## src/rtl/lane_game_sequencer_if.sv

```systemverilog
`default_nettype none
// +--------------------------------------------------------------------------+
// | lane_game_sequencer_if : frame/button/coin inputs and display outputs    |
// | Revision: 1.0                                                            |
// +--------------------------------------------------------------------------+
interface lane_game_sequencer_if #(
  parameter int W          = 12,
  parameter int LANES      = 3,
  parameter int SPAWN_BITS = 3,
  parameter int SCORE_W    = 16
);
  localparam int LW = (LANES > 1) ? $clog2(LANES) : 1;

  logic                      frame_tick;
  logic                      btn_left;
  logic                      btn_right;
  logic                      btn_pause;
  logic [LANES*SPAWN_BITS:0] random;
  logic [LANES-1:0]          coin_hit;
  logic [2:0]                state;
  logic [W-1:0]              logo_voffset;
  logic [W-1:0]              head_hoffset;
  logic [W-1:0]              head_voffset;
  logic [LW-1:0]             lane;
  logic [LANES-1:0]          spawn_en;
  logic                      coin_flip;
  logic [SCORE_W-1:0]        score;

  modport master (
    output frame_tick, btn_left, btn_right, btn_pause, random, coin_hit,
    input  state, logo_voffset, head_hoffset, head_voffset, lane, spawn_en,
           coin_flip, score
  );

  modport slave (
    input  frame_tick, btn_left, btn_right, btn_pause, random, coin_hit,
    output state, logo_voffset, head_hoffset, head_voffset, lane, spawn_en,
           coin_flip, score
  );
endinterface
`default_nettype wire

```

## src/rtl/lane_game_sequencer.sv

```systemverilog
`default_nettype none
// +--------------------------------------------------------------------------+
// | lane_game_sequencer : countdown/logo/intro/play sequencer with N lanes   |
// | Revision: 1.0                                                            |
// +--------------------------------------------------------------------------+
module lane_game_sequencer #(
  parameter int W          = 12,
  parameter int LANES      = 3,
  parameter int LANE_PITCH = 100,
  parameter int COUNTDOWN  = 5,
  parameter int LOGO_STEP  = 30,
  parameter int LOGO_END   = 640,
  parameter int HEAD_START = 180,
  parameter int HEAD_STEP  = 20,
  parameter int HEAD_END   = 50,
  parameter int SPAWN_BITS = 3,
  parameter int SCORE_W    = 16
) (
  input  logic                 clk,
  input  logic                 rst,
  lane_game_sequencer_if.slave bus
);
  localparam int LW = (LANES > 1) ? $clog2(LANES) : 1;
  localparam int CW = (COUNTDOWN > 0) ? $clog2(COUNTDOWN + 1) : 1;
  localparam logic [LW-1:0] c_lane_ctr   = LW'((LANES - 1) / 2);
  localparam logic [LW-1:0] c_lane_max   = LW'(LANES - 1);
  localparam logic [W-1:0]  c_logo_end   = W'(LOGO_END);
  localparam logic [W-1:0]  c_logo_step  = W'(LOGO_STEP);
  localparam logic [W-1:0]  c_head_start = W'(HEAD_START);
  localparam logic [W-1:0]  c_head_end   = W'(HEAD_END);
  localparam logic [W-1:0]  c_head_step  = W'(HEAD_STEP);
  localparam logic [CW-1:0] c_count      = CW'(COUNTDOWN);

  typedef enum logic [2:0] {
    ST_RESET = 3'd0,
    ST_COUNT = 3'd1,
    ST_LOGO  = 3'd2,
    ST_INTRO = 3'd3,
    ST_PLAY  = 3'd4,
    ST_PAUSE = 3'd5
  } state_t;

  state_t             r_state;
  logic [CW-1:0]      r_count;
  logic [W-1:0]       r_logo;
  logic [W-1:0]       r_head_v;
  logic [W-1:0]       r_head_h;
  logic [LW-1:0]      r_lane;
  logic [LANES-1:0]   r_spawn;
  logic               r_flip;
  logic [SCORE_W-1:0] r_score;
  logic               r_btn_l_q, r_btn_r_q, r_btn_p_q;
  logic               r_pend_l, r_pend_r, r_pend_p;

  logic               w_go_l, w_go_r, w_go_p;
  logic               w_hit;
  logic [LW-1:0]      w_lane_nxt;
  logic [W-1:0]       w_hoff_nxt;
  logic [LANES-1:0]   w_spawn;

  // An edge landing on the tick cycle itself is folded in rather than lost.
  assign w_go_l = r_pend_l | (bus.btn_left  & ~r_btn_l_q);
  assign w_go_r = r_pend_r | (bus.btn_right & ~r_btn_r_q);
  assign w_go_p = r_pend_p | (bus.btn_pause & ~r_btn_p_q);
  assign w_hit  = (r_state == ST_PLAY) && bus.coin_hit[r_lane];

  always_comb begin
    w_lane_nxt = r_lane;
    if (w_go_l && !w_go_r && r_lane != '0)
      w_lane_nxt = r_lane - 1'b1;
    else if (w_go_r && !w_go_l && r_lane != c_lane_max)
      w_lane_nxt = r_lane + 1'b1;
    w_hoff_nxt = W'((int'(w_lane_nxt) - int'(c_lane_ctr)) * LANE_PITCH);
    w_spawn = '0;
    for (int i = 0; i < LANES; i++)
      w_spawn[i] = &bus.random[i*SPAWN_BITS +: SPAWN_BITS];
  end

  always_ff @(posedge clk or posedge rst) begin
    if (rst) begin
      r_state   <= ST_RESET;
      r_count   <= c_count;
      r_logo    <= '0;
      r_head_v  <= c_head_start;
      r_head_h  <= '0;
      r_lane    <= c_lane_ctr;
      r_spawn   <= '0;
      r_flip    <= 1'b0;
      r_score   <= '0;
      r_btn_l_q <= 1'b0;
      r_btn_r_q <= 1'b0;
      r_btn_p_q <= 1'b0;
      r_pend_l  <= 1'b0;
      r_pend_r  <= 1'b0;
      r_pend_p  <= 1'b0;
    end else begin
      r_btn_l_q <= bus.btn_left;
      r_btn_r_q <= bus.btn_right;
      r_btn_p_q <= bus.btn_pause;
      r_pend_l  <= w_go_l & ~bus.frame_tick;
      r_pend_r  <= w_go_r & ~bus.frame_tick;
      r_pend_p  <= w_go_p & ~bus.frame_tick;
      if (w_hit && r_score != '1)
        r_score <= r_score + 1'b1;
      if (bus.frame_tick) begin
        case (r_state)
          ST_RESET: begin
            r_state  <= ST_COUNT;
            r_count  <= c_count;
            r_logo   <= '0;
            r_head_v <= c_head_start;
            r_head_h <= '0;
            r_lane   <= c_lane_ctr;
            r_spawn  <= '0;
            r_flip   <= 1'b0;
            r_score  <= '0;
          end
          ST_COUNT: begin
            if (r_count != '0) r_count <= r_count - 1'b1;
            else               r_state <= ST_LOGO;
          end
          ST_LOGO: begin
            if (r_logo == c_logo_end)
              r_state <= ST_INTRO;
            else if (r_logo > c_logo_end - c_logo_step)
              r_logo <= c_logo_end;
            else
              r_logo <= r_logo + c_logo_step;
          end
          ST_INTRO: begin
            if (r_head_v == c_head_end)
              r_state <= ST_PLAY;
            else if (r_head_v < c_head_end + c_head_step)
              r_head_v <= c_head_end;
            else
              r_head_v <= r_head_v - c_head_step;
          end
          ST_PLAY: begin
            // Pause wins over any lane move pending on the same tick.
            if (w_go_p) begin
              r_state <= ST_PAUSE;
              r_spawn <= '0;
            end else begin
              r_spawn  <= w_spawn;
              r_flip   <= bus.random[LANES*SPAWN_BITS];
              r_lane   <= w_lane_nxt;
              r_head_h <= w_hoff_nxt;
            end
          end
          ST_PAUSE: begin
            r_spawn <= '0;
            if (w_go_p) r_state <= ST_PLAY;
          end
          default: r_state <= ST_RESET;
        endcase
      end
    end
  end

  assign bus.state        = r_state;
  assign bus.logo_voffset = r_logo;
  assign bus.head_hoffset = r_head_h;
  assign bus.head_voffset = r_head_v;
  assign bus.lane         = r_lane;
  assign bus.spawn_en     = r_spawn;
  assign bus.coin_flip    = r_flip;
  assign bus.score        = r_score;
endmodule
`default_nettype wire

```

## src/flat_wrapper.sv

```systemverilog
// flat-port wrapper written by rule: the top's interface ports become plain ports
module lane_game_sequencer_flat 
#(
  parameter int W          = 12,
  parameter int LANES      = 3,
  parameter int LANE_PITCH = 100,
  parameter int COUNTDOWN  = 5,
  parameter int LOGO_STEP  = 30,
  parameter int LOGO_END   = 640,
  parameter int HEAD_START = 180,
  parameter int HEAD_STEP  = 20,
  parameter int HEAD_END   = 50,
  parameter int SPAWN_BITS = 3,
  parameter int SCORE_W    = 16
)
  (clk, rst, bus_frame_tick, bus_btn_left, bus_btn_right, bus_btn_pause, bus_random, bus_coin_hit, bus_state, bus_logo_voffset, bus_head_hoffset, bus_head_voffset, bus_lane, bus_spawn_en, bus_coin_flip, bus_score);
  lane_game_sequencer_if #(.W(W), .LANES(LANES), .SPAWN_BITS(SPAWN_BITS), .SCORE_W(SCORE_W)) bus_i ();
  input  logic clk;
  input  logic rst;
  input wire logic [$bits(bus_i.frame_tick)-1:0] bus_frame_tick;
  input wire logic [$bits(bus_i.btn_left)-1:0] bus_btn_left;
  input wire logic [$bits(bus_i.btn_right)-1:0] bus_btn_right;
  input wire logic [$bits(bus_i.btn_pause)-1:0] bus_btn_pause;
  input wire logic [$bits(bus_i.random)-1:0] bus_random;
  input wire logic [$bits(bus_i.coin_hit)-1:0] bus_coin_hit;
  output wire logic [$bits(bus_i.state)-1:0] bus_state;
  output wire logic [$bits(bus_i.logo_voffset)-1:0] bus_logo_voffset;
  output wire logic [$bits(bus_i.head_hoffset)-1:0] bus_head_hoffset;
  output wire logic [$bits(bus_i.head_voffset)-1:0] bus_head_voffset;
  output wire logic [$bits(bus_i.lane)-1:0] bus_lane;
  output wire logic [$bits(bus_i.spawn_en)-1:0] bus_spawn_en;
  output wire logic [$bits(bus_i.coin_flip)-1:0] bus_coin_flip;
  output wire logic [$bits(bus_i.score)-1:0] bus_score;
  assign bus_i.frame_tick = bus_frame_tick;
  assign bus_i.btn_left = bus_btn_left;
  assign bus_i.btn_right = bus_btn_right;
  assign bus_i.btn_pause = bus_btn_pause;
  assign bus_i.random = bus_random;
  assign bus_i.coin_hit = bus_coin_hit;
  assign bus_state = bus_i.state;
  assign bus_logo_voffset = bus_i.logo_voffset;
  assign bus_head_hoffset = bus_i.head_hoffset;
  assign bus_head_voffset = bus_i.head_voffset;
  assign bus_lane = bus_i.lane;
  assign bus_spawn_en = bus_i.spawn_en;
  assign bus_coin_flip = bus_i.coin_flip;
  assign bus_score = bus_i.score;
  lane_game_sequencer #(.W(W), .LANES(LANES), .LANE_PITCH(LANE_PITCH), .COUNTDOWN(COUNTDOWN), .LOGO_STEP(LOGO_STEP), .LOGO_END(LOGO_END), .HEAD_START(HEAD_START), .HEAD_STEP(HEAD_STEP), .HEAD_END(HEAD_END), .SPAWN_BITS(SPAWN_BITS), .SCORE_W(SCORE_W)) u_core (.clk(clk), .rst(rst), .bus(bus_i));
endmodule
```

## config.mk

```make
export PLATFORM = asap7
export DESIGN_NAME = lane_game_sequencer_flat
export DESIGN_NICKNAME = d
export VERILOG_FILES = /design/src/rtl/lane_game_sequencer_if.sv /design/src/rtl/lane_game_sequencer.sv /design/src/flat_wrapper.sv
export SDC_FILE = /design/constraint.sdc
export NUM_CORES = 1
export LEC_CHECK = 0
export BUFFER_PORTS_ARGS = -buffer_cell BUFx3_ASAP7_75t_R
export CAP_MARGIN = 20
export CORE_ASPECT_RATIO = 1.5
export CORE_UTILIZATION = 40
export CORNER = TC
export DETAILED_ROUTE_END_ITERATION = 8
export HOLD_SLACK_MARGIN = 8.0
export PLACE_DENSITY = 0.68
export SLEW_MARGIN = 25
export SYNTH_ARGS = -nofsm -noshare
export SYNTH_HDL_FRONTEND = slang
export SYNTH_SLANG_ARGS = --single-unit
export TNS_END_PERCENT = 30
```

## constraint.sdc

```tcl
# times in ps, capacitances in fF
create_clock -name clk -period 823 [get_ports clk]
set_input_delay 41.15 -clock clk [delete_from_list [all_inputs] [get_ports clk]]
set_output_delay 41.15 -clock clk [all_outputs]
set_load 2 [all_outputs]
```

Yosys cells after proc, flatten, opt, wreduce, memory -nomap -nowiden
Index checks and enable logic that the tools add are counted.
{ "classes": {"n_addsub": 7, "n_mul": 1, "order_cmp": 3, "eq_ne": 18, "n_mux": 29, "bitwise_logic": 13, "reduce_logical": 26} }
{ "op_table": {"columns": ["cell", "count"], "rows": [
  ["12-bit case mux with 2 select lines", 3],
  ["12-bit 2-to-1 mux", 5],
  ["16-bit 2-to-1 mux", 3],
  ["32-bit by 6-bit multiplier with 10-bit output, second input constant", 1],
  ["3-bit 2-to-1 mux", 7],
  ["3-bit AND reduction", 7],
  ["3-bit case mux with 6 select lines", 1],
  ["16-bit by 1-bit adder with 16-bit output, second input constant", 1],
  ["16-bit inequality test, second input constant", 1],
  ["12-bit by 5-bit adder with 12-bit output, second input constant", 1],
  ["12-bit by 10-bit equality test with 1-bit output, second input constant", 1],
  ["12-bit by 6-bit equality test with 1-bit output, second input constant", 1],
  ["12-bit by 10-bit > comparator with 1-bit output, second input constant", 1],
  ["12-bit by 7-bit less-than comparator with 1-bit output, second input constant", 1],
  ["3-bit case mux with 2 select lines", 2],
  ["2-bit nonzero test", 6],
  ["12-bit by 5-bit subtractor with 12-bit output, second input constant", 1],
  ["2-bit by 1-bit inequality test with 1-bit output, second input constant", 5],
  ["2-bit inequality test, second input constant", 5],
  ["1-bit bitwise AND", 6],
  ["3-bit by 2-bit equality test with 1-bit output, second input constant", 2],
  ["3-bit equality test, second input constant", 2],
  ["1-bit logical AND", 6],
  ["2-bit 2-to-1 mux", 3],
  ["18 further kinds", 25]
]} }
{ "word_totals": {"ff_bits": 70, "in_bits": 19, "out_inout_bits": 61, "wordCells": 112} }

Logic depth before layout (Yosys ltp)
Gate-level depths: netlist of run 1.
{ "logic_depth": {"depth_word": 12, "mapped_depth": 7, "ltp_nobuf": 6} }

Worst setup path before layout of run 1
OpenSTA, ideal clock, no wires.
{ "synth_timing": {"path_type": "register -> register", "start": "reg u_core.r_score[15] (netlist: u_core.bus.score[15])", "end": "reg u_core.r_score[1] (netlist: u_core.bus.score[1])", "setup_ps": 19.9, "t_arrival_ps": 276.4, "t_required_ps": 803.1, "path_slack_ps": 526.7, "path_stages_with_launch": 7, "path_buffers": 0, "synth_period_minus_slack_ps": 296.3, "cell_sequence": "DFFASRHQNx1 OR5x1 OR3x1 OR2x2 NAND3x1 OR3x1 AND3x2"} }
{ "synth_via": {"elab_chain_len": 5} }
{ "synth_lines": {"columns": ["element", "line", "source"], "rows": [
  ["start, declared", "lane_game_sequencer.sv:51", "logic [SCORE_W-1:0] r_score;"],
  ["start signal, assigned", "lane_game_sequencer.sv:104", "r_score <= r_score + 1'b1;"],
  ["16-bit inequality test *", "lane_game_sequencer.sv:103", "if (w_hit && r_score != '1)"],
  ["1-bit logical AND *", "lane_game_sequencer.sv:103", null],
  ["16-bit 2-to-1 mux *", "lane_game_sequencer.sv:103", null],
  ["16-bit 2-to-1 mux", "lane_game_sequencer.sv:106", "case (r_state)"],
  ["16-bit 2-to-1 mux *", "lane_game_sequencer.sv:105", "if (bus.frame_tick) begin"]
]} }
Every way passes the cells marked *; elsewhere a longest branch is shown, timed or not.
A chain may end at the register's enable or synchronous reset.

Final worst setup path of run 1
{ "layout_timing": {"start": "reg u_core.r_state[2] (netlist: u_core.bus.state[2])", "end": "reg u_core.r_head_v[4] (netlist: u_core.bus.head_voffset[4])"} }
{ "layout_via": {"elab_chain_len": 3, "elab_cells_between_ends": 6, "classes_between": "2 x eq/ne; 1 x mux; 3 x reduce/logical"} }
{ "layout_lines": {"columns": ["element", "line", "source"], "rows": [
  ["start, declared", "lane_game_sequencer.sv:43", "state_t r_state;"],
  ["start signal, assigned", "lane_game_sequencer.sv:81", "r_state <= ST_RESET;"],
  ["start signal, assigned", "lane_game_sequencer.sv:108", "r_state <= ST_COUNT;"],
  ["start signal, assigned", "lane_game_sequencer.sv:120", "else r_state <= ST_LOGO;"],
  ["3-bit by 2-bit equality test with 1-bit output or 3-bit logical NOT (tied branches)", "lane_game_sequencer.sv:106", null],
  ["2-bit inequality test (no line) or 2-bit nonzero test (tied branches)", null, null],
  ["3-bit AND reduction (no line)", null, null],
  ["end signal, assigned", "lane_game_sequencer.sv:111", "r_head_v <= c_head_start;"],
  ["end signal, assigned", "lane_game_sequencer.sv:134", "r_head_v <= c_head_end;"],
  ["end signal, assigned", "lane_game_sequencer.sv:136", "r_head_v <= r_head_v - c_head_step;"],
  ["end, declared", "lane_game_sequencer.sv:46", "logic [W-1:0] r_head_v;"]
]} }
Several ways; a longest one is shown, not always the timed one.

==> flow_summary.yaml, run 1 <==
run_status:
  status: "complete, no violations"
yosys:
  synth_warnings: 1
  seq_area_frac_synth_pct: 45.4
  synth_cells: 354
  ys_ff_latch: 58
  synthMostInstantiatedCell: "INVx1"
  synth_top_area_share_pct: 45.4
  synth_commonest_cells: "INVx1 (64), DFFASRHQNx1 (58), AO21x1 (35)"
  ys_top_cells_by_area: "DFFASRHQNx1 (45%), AO21x1 (6.3%), INVx1 (5.8%), AND3x1 (5.1%), OA21x2 (3.4%)"
  syn_area_um2: 48.5
  post-synth-top-area-cell: "DFFASRHQNx1"
  syn_avg_cell_area_um2: 0.137
  synth-async-reset-ratio_pct: 100
  synth_top_flop_cell: "DFFASRHQNx1"
  synth_cell_types: 37
final_layout:
  finalNetCount: 515
  area_growth_pct: 27.5
  fillCellCount: 685
  seq_area_um2: 22.0
  final_layout_size_suffix_gt1_share_pct: 32.9
  multi_input_area_um2: 21.7
  antenna_cells: 0
floorplanning:
  start_util_pct: 41.1
  dieHeight_um: 15.5
  dieArea_um2: 170
  fp-row-count: 49
  core_area_um2: 118
  ios: 80
  die_width_um: 11.0
setup_path:
  path_class: "reg2reg"
  end_kind: "flop"
  crit_path_max_fanout: 9
  worst_setup_path_start_kind: "flop"
  r2r_setup_slack_ps: 503
  required_ps: 878
  cp.arrival_ps: 375
clock_tree:
  clockRootBuffer: "BUFx4"
  cts_tree: "done"
  h-tree-depth: 3
  clk_latency_ps: 63
  path_clk_slew_ps: 20
  cts_resized: 0
  cts.sinks: 58
  numCtsBuffers: 9
  cts_buffer_depth: 2
power_and_ir_drop:
  p_switching_w: 0.000131
  power_leakage_nw: 48.9
  pwr-share-clk_pct: 21.2
  switching_share_pct: 42.5
  combPwrFrac_pct: 46.3
  p_int_w: 0.000178
  pwr_density_cell_mw_per_mm2: 5000
  pwr-share-seq_pct: 32.5
  peakVddDrop_v: 0.00111
global_route:
  grt_pass1_wl_um: 1670
  m3_usage_pct: 15.8
  busiest_layer: "M3"
  grt-ovfl-total: 0
  grt_max_degree: 39
  gr-usage-m2_pct: 15.0
  grt_usage_pct: 7.55
  gr-usage-m4_pct: 2.98
  grt_pass1_vias: 3564
timing:
  relSlewSlack_pct: 61.6
  fin_crit_ps: 320
  fmaxAchievable_mhz: 3130
  worst_pin_slew_ps: 123
  final.setup.tns_ps: 0
  slew_violations: 0
  hold_viol: 0
  setup_slack_ps: 503
  holdWs_ps: 10.8
  fin_crit_sh_pct: 38.9
  setup_viol: 0
  clock_skew_ps: 4.34
  rsz0062_at_grt: "false"
flow_run:
  max-cap-violations: 0
drt:
  wl_um: 1030
  wl_per_cell_um: 1.72
  route.detailed.drc: 0
  vias_per_cell: 6.23
  first_pass_iters: 4
  drtIter0Drc: 81
  ant_nets: 0
  vias: 3729
place:
  dp_slack_ps: 508
  port_buffers: 73
  gp_congestion: 0.533
  dp_hpwl_um: 765
min_path:
  hp-class: "in2async"
[critical path, cell delays in order, from the launching register on]
cell,delay [ps]
DFFASRHQNx1,106
INVx8,19
OR3x1,46
OR3x1,47
NAND2x1,42
AND3x1,38
AOI211x1,12
[area by class of cell]
class | count | share of cell area [%]
clock buffers | 12 | 2.34
clock inverters | 4 | 0.472
inverters | 68 | 5.07
multi-input cells | 206 | 35.1
flip-flops and latches | 58 | 35.6
well taps | 98 | 4.62
tie cells | 64 | 4.53
repair buffers | 89 | 12.2
[kinds of logic after synthesis]
family,synth area share [%]
buffers and inverters,9.63
AOI/OAI and AO/OA,21.3
other,0.181
DFF,45.4
and+or+nand+nor,22.5
xor gates and xnor gates,0.993
[flip-flops by register name, summed over array words and instances (netlist names)]
signal and count:
u_core.r_btn_r_q 1, u_core.bus.state 3, u_core.r_count 3, u_core.r_pend_p 1, u_core.bus.score 16, u_core.bus.head_hoffset 5, u_core.bus.logo_voffset 9, u_core.bus.head_voffset 11
u_core.r_btn_l_q 1, u_core.bus.coin_flip 1, u_core.bus.lane 1, u_core.bus.spawn_en 3, u_core.r_pend_l 1, u_core.r_btn_p_q 1, u_core.r_pend_r 1
[metrics by stage]
| stage | instances | total power (W) | area (um2) | util [%] |
|---|---|---|---|---|
| 5_1_grt | 599 | 0.000321 | 61.8 | 52.4 |
| 2_1_floorplan | 416 | 0.000213 | 51.2 | - |
| 4_1_cts | 595 | 0.000310 | 61.5 | 52.2 |
| 3_3_place_gp | 568 | 0.000243 | 59.0 | 50.0 |
| 6_report | 599 | 0.000309 | 61.8 | 52.4 |
| 3_5_place_dp | 568 | 0.000244 | 59.0 | 50.0 |
[placed cells by master, fill, tap and decap left out, types with 5 or more instances in the layout]
cell / instances
AOI21x1: 9
OA211x2: 7
AND3x1: 28
TIEHIx1: 58
AO21x1: 35
AOI211x1: 5
AND2x2: 18
TIELOx1: 6
NOR2x1: 12
DFFASRHQNx1: 58
OA21x2: 16
NAND2x1: 9
AND4x1: 6
BUFx4: 9
INVx1: 63
OAI21x1: 6
BUFx3: 74
BUFx2: 15
OR3x1: 15
[what timing repair did]
action                    4_1_cts  5_1_grt
hold endpoints to repair       27        2
setup buffers                   0        0
hold buffers                   11        4
[routing by layer]
layer | up-vias | share of wire (%) | wire, um
M4 | 57 | 8.0 | 82
M5 | 0 | 4.6 | 47
M1 | 1414 | - | -
M6 | 0 | 0 | 0
M2 | 2053 | 35 | 359
M7 | - | 0 | 0
M3 | 205 | 52 | 539
[power by group through the flow]
stage	logic (W)	clock network, W	registers [W]
3_5_place_dp	0.000142	0	0.000102
3_3_place_gp	0.000141	0	0.000102
4_1_cts	0.000143	0.0000664	0.000100
2_1_floorplan	0.000120	0	0.0000931
6_report	0.000143	0.0000656	0.000100
5_1_grt	0.000150	0.0000693	0.000102
[path summary, 6_finish.rpt]
check	cells past startpoint	end	from
min in group clk	3	u_core.r_pend_r$_DFF_PP0_	bus_frame_tick
worst min register to register	1	u_core.bus.head_hoffset[5]$_DFFE_PP0P_	u_core.bus.head_hoffset[5]$_DFFE_PP0P_
max in group asynchronous	4	u_core.bus.head_voffset[5]$_DFFE_PP1P_	rst
worst max register to register	6	u_core.bus.head_voffset[4]$_DFFE_PP1P_	u_core.bus.state[2]$_DFFE_PP0P_
worst max-delay path	6	u_core.bus.head_voffset[4]$_DFFE_PP1P_	u_core.bus.state[2]$_DFFE_PP0P_
worst min-delay path	3	u_core.bus.coin_flip$_DFFE_PP0P_	rst
Power figures use the tool's default switching activity.
==> run 2, diff against run 1 <==
PLACE_DENSITY = 0.7   (was 0.68)
clock period = 261 ps   (was 823 ps; I/O delays follow)
==> flow_summary.yaml, run 2 (synthesized netlist as in run 1, its figures left out) <==
run_status:
  status: "finished with violations"
  violations: "negative setup slack"
timing:
  setup_viol: 27
  setup_slack_ps: -16.8
  final.setup.tns_ps: -193
  relSlewSlack_pct: 73.7
  rsz0062_at_grt: "true"
  worst_pin_slew_ps: 84.1
  fmaxAchievable_mhz: 3600
  fin_crit_sh_pct: 106
  clock_skew_ps: 4.01
  hold_viol: 0
  slew_violations: 0
  fin_crit_ps: 278
setup_path:
  endpoint: "u_core.bus.score[1]$_DFF_PP0_"
  cp.depth: 6
  crit_family: "simple AND/OR/NAND/NOR gates"
  worstReg2RegStart: "u_core.bus.score[13]$_DFF_PP0_"
  worst_setup_path_start_kind: "flop"
  path_class: "reg2reg"
  required_ps: 307
  worst-path-buf-inv: 0
  cpPeakStageDelay_ps: 63
  end_kind: "flop"
  worst_r2r_path_depth: 6
  r2r-end: "u_core.bus.score[1]$_DFF_PP0_"
  cp_cell_sequence: "OR5x1 -> OR3x1 -> OR2x2 -> NAND3x1 -> OR3x1 -> AND3x2"
  cp.arrival_ps: 324
  crit_top_cell: "OR3x1"
  cp-startpoint: "u_core.bus.score[13]$_DFF_PP0_"
  r2r_setup_slack_ps: -17
  crit_path_max_fanout: 4
  critPathSlowestCell: "DFFASRHQNx1"
global_route:
  grt_pass1_vias: 4201
  busiest_layer: "M3"
  grt_max_degree: 23
  gr-usage-m4_pct: 2.04
  gr-usage-m2_pct: 16.1
  grt_pass1_wl_um: 1870
  grt-ovfl-total: 0
  grt_usage_pct: 8.39
  m3_usage_pct: 18.9
floorplanning:
  ios: 80
  core_area_um2: 118
  fp-row-count: 49
  start_util_pct: 41.1
  die_width_um: 11.0
  dieArea_um2: 170
  dieHeight_um: 15.5
final_layout:
  fillCellCount: 665
  area_growth_pct: 46.9
  finalNetCount: 617
  final_cell_mix: "BUFx3 (150), INVx1 (62), DFFASRHQNx1 (58), TIEHIx1 (58), BUFx2 (39)"
  seq_area_um2: 22.0
  final_layout_size_suffix_gt1_share_pct: 46.0
  antenna_cells: 0
  final_common_cell: "BUFx3"
  multi_input_area_um2: 22.3
  largest_register_ffs: 16
clock_tree:
  cts_tree: "done"
  cts_buffer_depth: 2
  clockRootBuffer: "BUFx4"
  numCtsBuffers: 9
  cts.sinks: 58
  h-tree-depth: 3
  path_clk_slew_ps: 20
  clk_latency_ps: 61
drt:
  drtIter0Drc: 85
  wl_m2_um: 375
  ant_nets: 0
  first_pass_iters: 3
  wl_um: 1130
  m3_length_um: 613
  wl_per_cell_um: 1.61
  wl_m4_um: 89
  vias: 4202
  route.detailed.drc: 0
  vias_per_cell: 6.00
power_and_ir_drop:
  peakVddDrop_v: 0.00465
  power_leakage_nw: 65.9
  pwr_density_cell_mw_per_mm2: 15800
place:
  dp_slack_ps: -17.1
  gp_congestion: 0.529
  dp_hpwl_um: 864
  port_buffers: 73
flow_run:
  max-cap-violations: 0
min_path:
  hp-class: "in2async"
run 2: cell types whose count changed in the layout (fill, tap and decap cells not counted), moves of 3 or more:
cell,delta
BUFx6f,+3
AND3x1,-5
INVx3,-3
AND3x4,+3
BUFx3,+76
BUFx2,+24
run 2: worst min-delay path by stage:
stage | start | endpoint | slack, ps | cells past startpoint
2_1_floorplan | bus_btn_left | u_core.r_btn_l_q$_DFF_PP0_ | 3 | 0
3_3_place_gp | bus_btn_left | u_core.r_btn_l_q$_DFF_PP0_ | 18 | 1
3_5_place_dp | bus_btn_left | u_core.r_btn_l_q$_DFF_PP0_ | 18 | 1
4_1_cts | bus_random[8] | u_core.bus.spawn_en[2]$_DFFE_PP0P_ | 16 | 5
5_1_grt | bus_random[7] | u_core.bus.spawn_en[2]$_DFFE_PP0P_ | 17 | 5
6_report | rst | u_core.bus.head_voffset[3]$_DFFE_PP0P_ | 19 | 5
run 2: power by group:
group          internal, W  switching (W)  leakage (nW)
clock network     0.000121      0.0000912          2.24
registers         0.000251      0.0000342          8.93
logic             0.000320       0.000310          54.8
run 2: final cells by class:
type,instances,area share (%)
Tie cell,64,3.93
Inverter,68,4.42
Clock buffer,14,2.42
Timing Repair Buffer,191,22.9
Sequential cell,58,30.9
Clock inverter,1,0.102
Multi-Input combinational cell,206,31.3
Tap cell,98,4.01
run 2: worst min-delay path, delay by kind of cell:
family | cells | cell delay, ps
buffers and inverters | 5 | 94
run 2: per-layer routing:
metal	share of wire, %	vias to the layer above
M1	-	1617
M2	33	2274
M3	54	249
M4	7.9	62
M5	4.5	0
M6	0	0
M7	0	-
run 2: repair_timing:
item / in CTS / in global routing
cloned: 0 / 0
hold endpoints to repair: 31 / 0
hold buffers: 38 / 0
pin swaps: 11 / 14
setup buffers: 3 / 3
endpoints found under the setup margin: 30 / 38
gates resized for setup: 6 / 8
run 2: metrics by stage:
| stage | instances | utilization (%) | total power (W) | hold slack, ps | area, um2 |
|---|---|---|---|---|---|
| floorplan | 416 | - | 0.000672 | 2.67 | 51.2 |
| global placement | 641 | 55.5 | 0.000880 | 18.0 | 65.4 |
| detailed placement | 641 | 55.5 | 0.000887 | 18.1 | 65.4 |
| CTS | 697 | 59.7 | 0.00112 | 15.9 | 70.4 |
| global route | 700 | 60.4 | 0.00117 | 16.7 | 71.2 |
| finish | 700 | 60.4 | 0.00113 | 18.9 | 71.2 |
==> run 3, diff against run 2 <==
CAP_MARGIN = not set   (was 20)
PLACE_DENSITY = 0.68   (was 0.7)
clock period = 360 ps   (was 261 ps; I/O delays follow)
==> flow_summary.yaml, run 3 (synthesized netlist as in run 1, its figures left out) <==
run_status:
  status: "complete, no violations"
drt:
  vias_per_cell: 6.09
  drtIter0Drc: 54
  wl_um: 1030
  wl_per_cell_um: 1.68
  first_pass_iters: 4
  ant_nets: 0
  m3_length_um: 546
  wl_m4_um: 81
  vias: 3750
  route.detailed.drc: 0
  wl_m2_um: 350
setup_path:
  critPathSlowestCell: "DFFASRHQNx1"
  crit_top_cell: "OR3x1"
  cp_cell_sequence: "OR5x1 -> OR3x1 -> OR2x2 -> NAND3x1 -> OR3x1 -> AND3x2"
  end_kind: "flop"
  cp.arrival_ps: 361
  worst_setup_path_start_kind: "flop"
  cpPeakStageDelay_ps: 76
  path_class: "reg2reg"
  required_ps: 407
  crit_path_max_fanout: 5
final_layout:
  largest_register_ffs: 16
  final_common_cell: "BUFx3"
  final_layout_size_suffix_gt1_share_pct: 35.1
  finalNonFillerCells: 616
  finalNetCount: 533
  antenna_cells: 0
  area_growth_pct: 30.4
  final_cell_mix: "BUFx3 (77), INVx1 (63), DFFASRHQNx1 (58), TIEHIx1 (58), AO21x1 (35)"
  fillCellCount: 691
  postLayoutCoreUtil_pct: 53.6
min_path:
  hp-class: "in2async"
place:
  placed_cells: 571
  dp_slack_ps: 49.4
  port_buffers: 73
  gp_congestion: 0.531
  dp_hpwl_um: 781
power_and_ir_drop:
  pwr_density_cell_mw_per_mm2: 11400
  switching_share_pct: 41.1
  power_leakage_nw: 50.7
  peakVddDrop_v: 0.00284
  combPwrFrac_pct: 46.9
  pwr-share-seq_pct: 31.6
  pwr-share-clk_pct: 21.5
  p_switching_w: 0.000295
  finalPower_w: 0.000718
  p_int_w: 0.000423
timing:
  clock_skew_ps: 3.70
  final.setup.tns_ps: 0
  fin_crit_sh_pct: 87.4
  slew_violations: 0
  fmaxAchievable_mhz: 3180
  setup_viol: 0
  rsz0062_at_grt: "false"
  setup_slack_ps: 45.3
  relSlewSlack_pct: 42.8
  worst_pin_slew_ps: 183
  fin_crit_ps: 315
  hold_viol: 0
clock_tree:
  cts_buffer_depth: 2
  path_clk_slew_ps: 20
  cts.sinks: 58
  numCtsBuffers: 9
  cts_tree: "done"
  clockRootBuffer: "BUFx4"
  clk_latency_ps: 61
  cts_resized: 0
  h-tree-depth: 3
floorplanning:
  start_util_pct: 41.1
  die_width_um: 11.0
  fp-row-count: 49
  dieHeight_um: 15.5
  ios: 80
  core_area_um2: 118
  dieArea_um2: 170
global_route:
  grt_usage_pct: 7.65
  grt_max_degree: 38
  grt_pass1_wl_um: 1700
  grt-ovfl-total: 0
  grt_pass1_vias: 3657
flow_run:
  max-cap-violations: 0
-- run 3: area by class of cell --
| type | count | area, um2 | share of cell area, % |
|---|---|---|---|
| multi-input cells | 206 | 21.7 | 34.4 |
| inverters | 68 | 3.13 | 4.96 |
| clock buffers | 14 | 1.72 | 2.72 |
| repair buffers | 107 | 8.92 | 14.1 |
| tie cells | 64 | 2.80 | 4.43 |
| well taps | 98 | 2.86 | 4.52 |
| flip-flops and latches | 58 | 22.0 | 34.8 |
| clock inverters | 1 | 0.0729 | 0.115 |
-- run 3: per-stage QoR --
stage	cell area [um2]	hold slack [ps]
2_1_floorplan	51.2	7.62
3_3_place_gp	59.2	23.4
3_5_place_dp	59.2	23.5
4_1_cts	63.1	8.08
5_1_grt	63.2	8.24
6_report	63.2	6.82
-- run 3: path summary, 6_finish.rpt --
check                                                       start  slack, ps  cells after the start                                endpoint
setup reg to reg                   u_core.bus.score[15]$_DFF_PP0_         45                      6           u_core.bus.score[1]$_DFF_PP0_
hold reg to reg            u_core.bus.head_hoffset[5]$_DFFE_PP0P_         57                      1  u_core.bus.head_hoffset[5]$_DFFE_PP0P_
setup / recovery                   u_core.bus.score[15]$_DFF_PP0_         45                      6           u_core.bus.score[1]$_DFF_PP0_
min in group clk                                    bus_random[9]         10                      4        u_core.bus.coin_flip$_DFFE_PP0P_
hold / removal                                                rst          7                      3      u_core.bus.spawn_en[2]$_DFFE_PP0P_
max in group asynchronous                                     rst        246                      4          u_core.bus.score[15]$_DFF_PP0_
-- run 3: worst max-delay path, delay by kind of cell, from the launching register on --
family / cells / cell delay, ps
and+or+nand+nor: 6 / 222
DFF: 1 / 76
-- run 3: power groups by stage --
stage                     Clock (W)  Combinational (W)  Sequential [W]
after detailed placement          0           0.000332        0.000231
after global routing       0.000163           0.000354        0.000230
after global placement            0           0.000328        0.000230
after floorplan                   0           0.000274        0.000213
after CTS                  0.000158           0.000338        0.000227
final                      0.000155           0.000336        0.000227
-- run 3: layer usage --
metal | global-route usage (%) | part of all wire (%) | vias up
M1 | - | - | 1449
M2 | 14.9 | 34 | 2042
M3 | 16.2 | 53 | 201
M4 | 2.75 | 7.8 | 58
M5 | 3.43 | 5.1 | 0
M6 | 0 | 0 | 0
M7 | 0 | 0 | -
-- run 3: repair_timing --
| action | 4_1_cts | 5_1_grt |
|---|---|---|
| hold buffers | 28 | 2 |
| setup endpoints to repair | 0 | 0 |
| setup buffers | 0 | 0 |
| endpoints found under the hold margin | 38 | 2 |
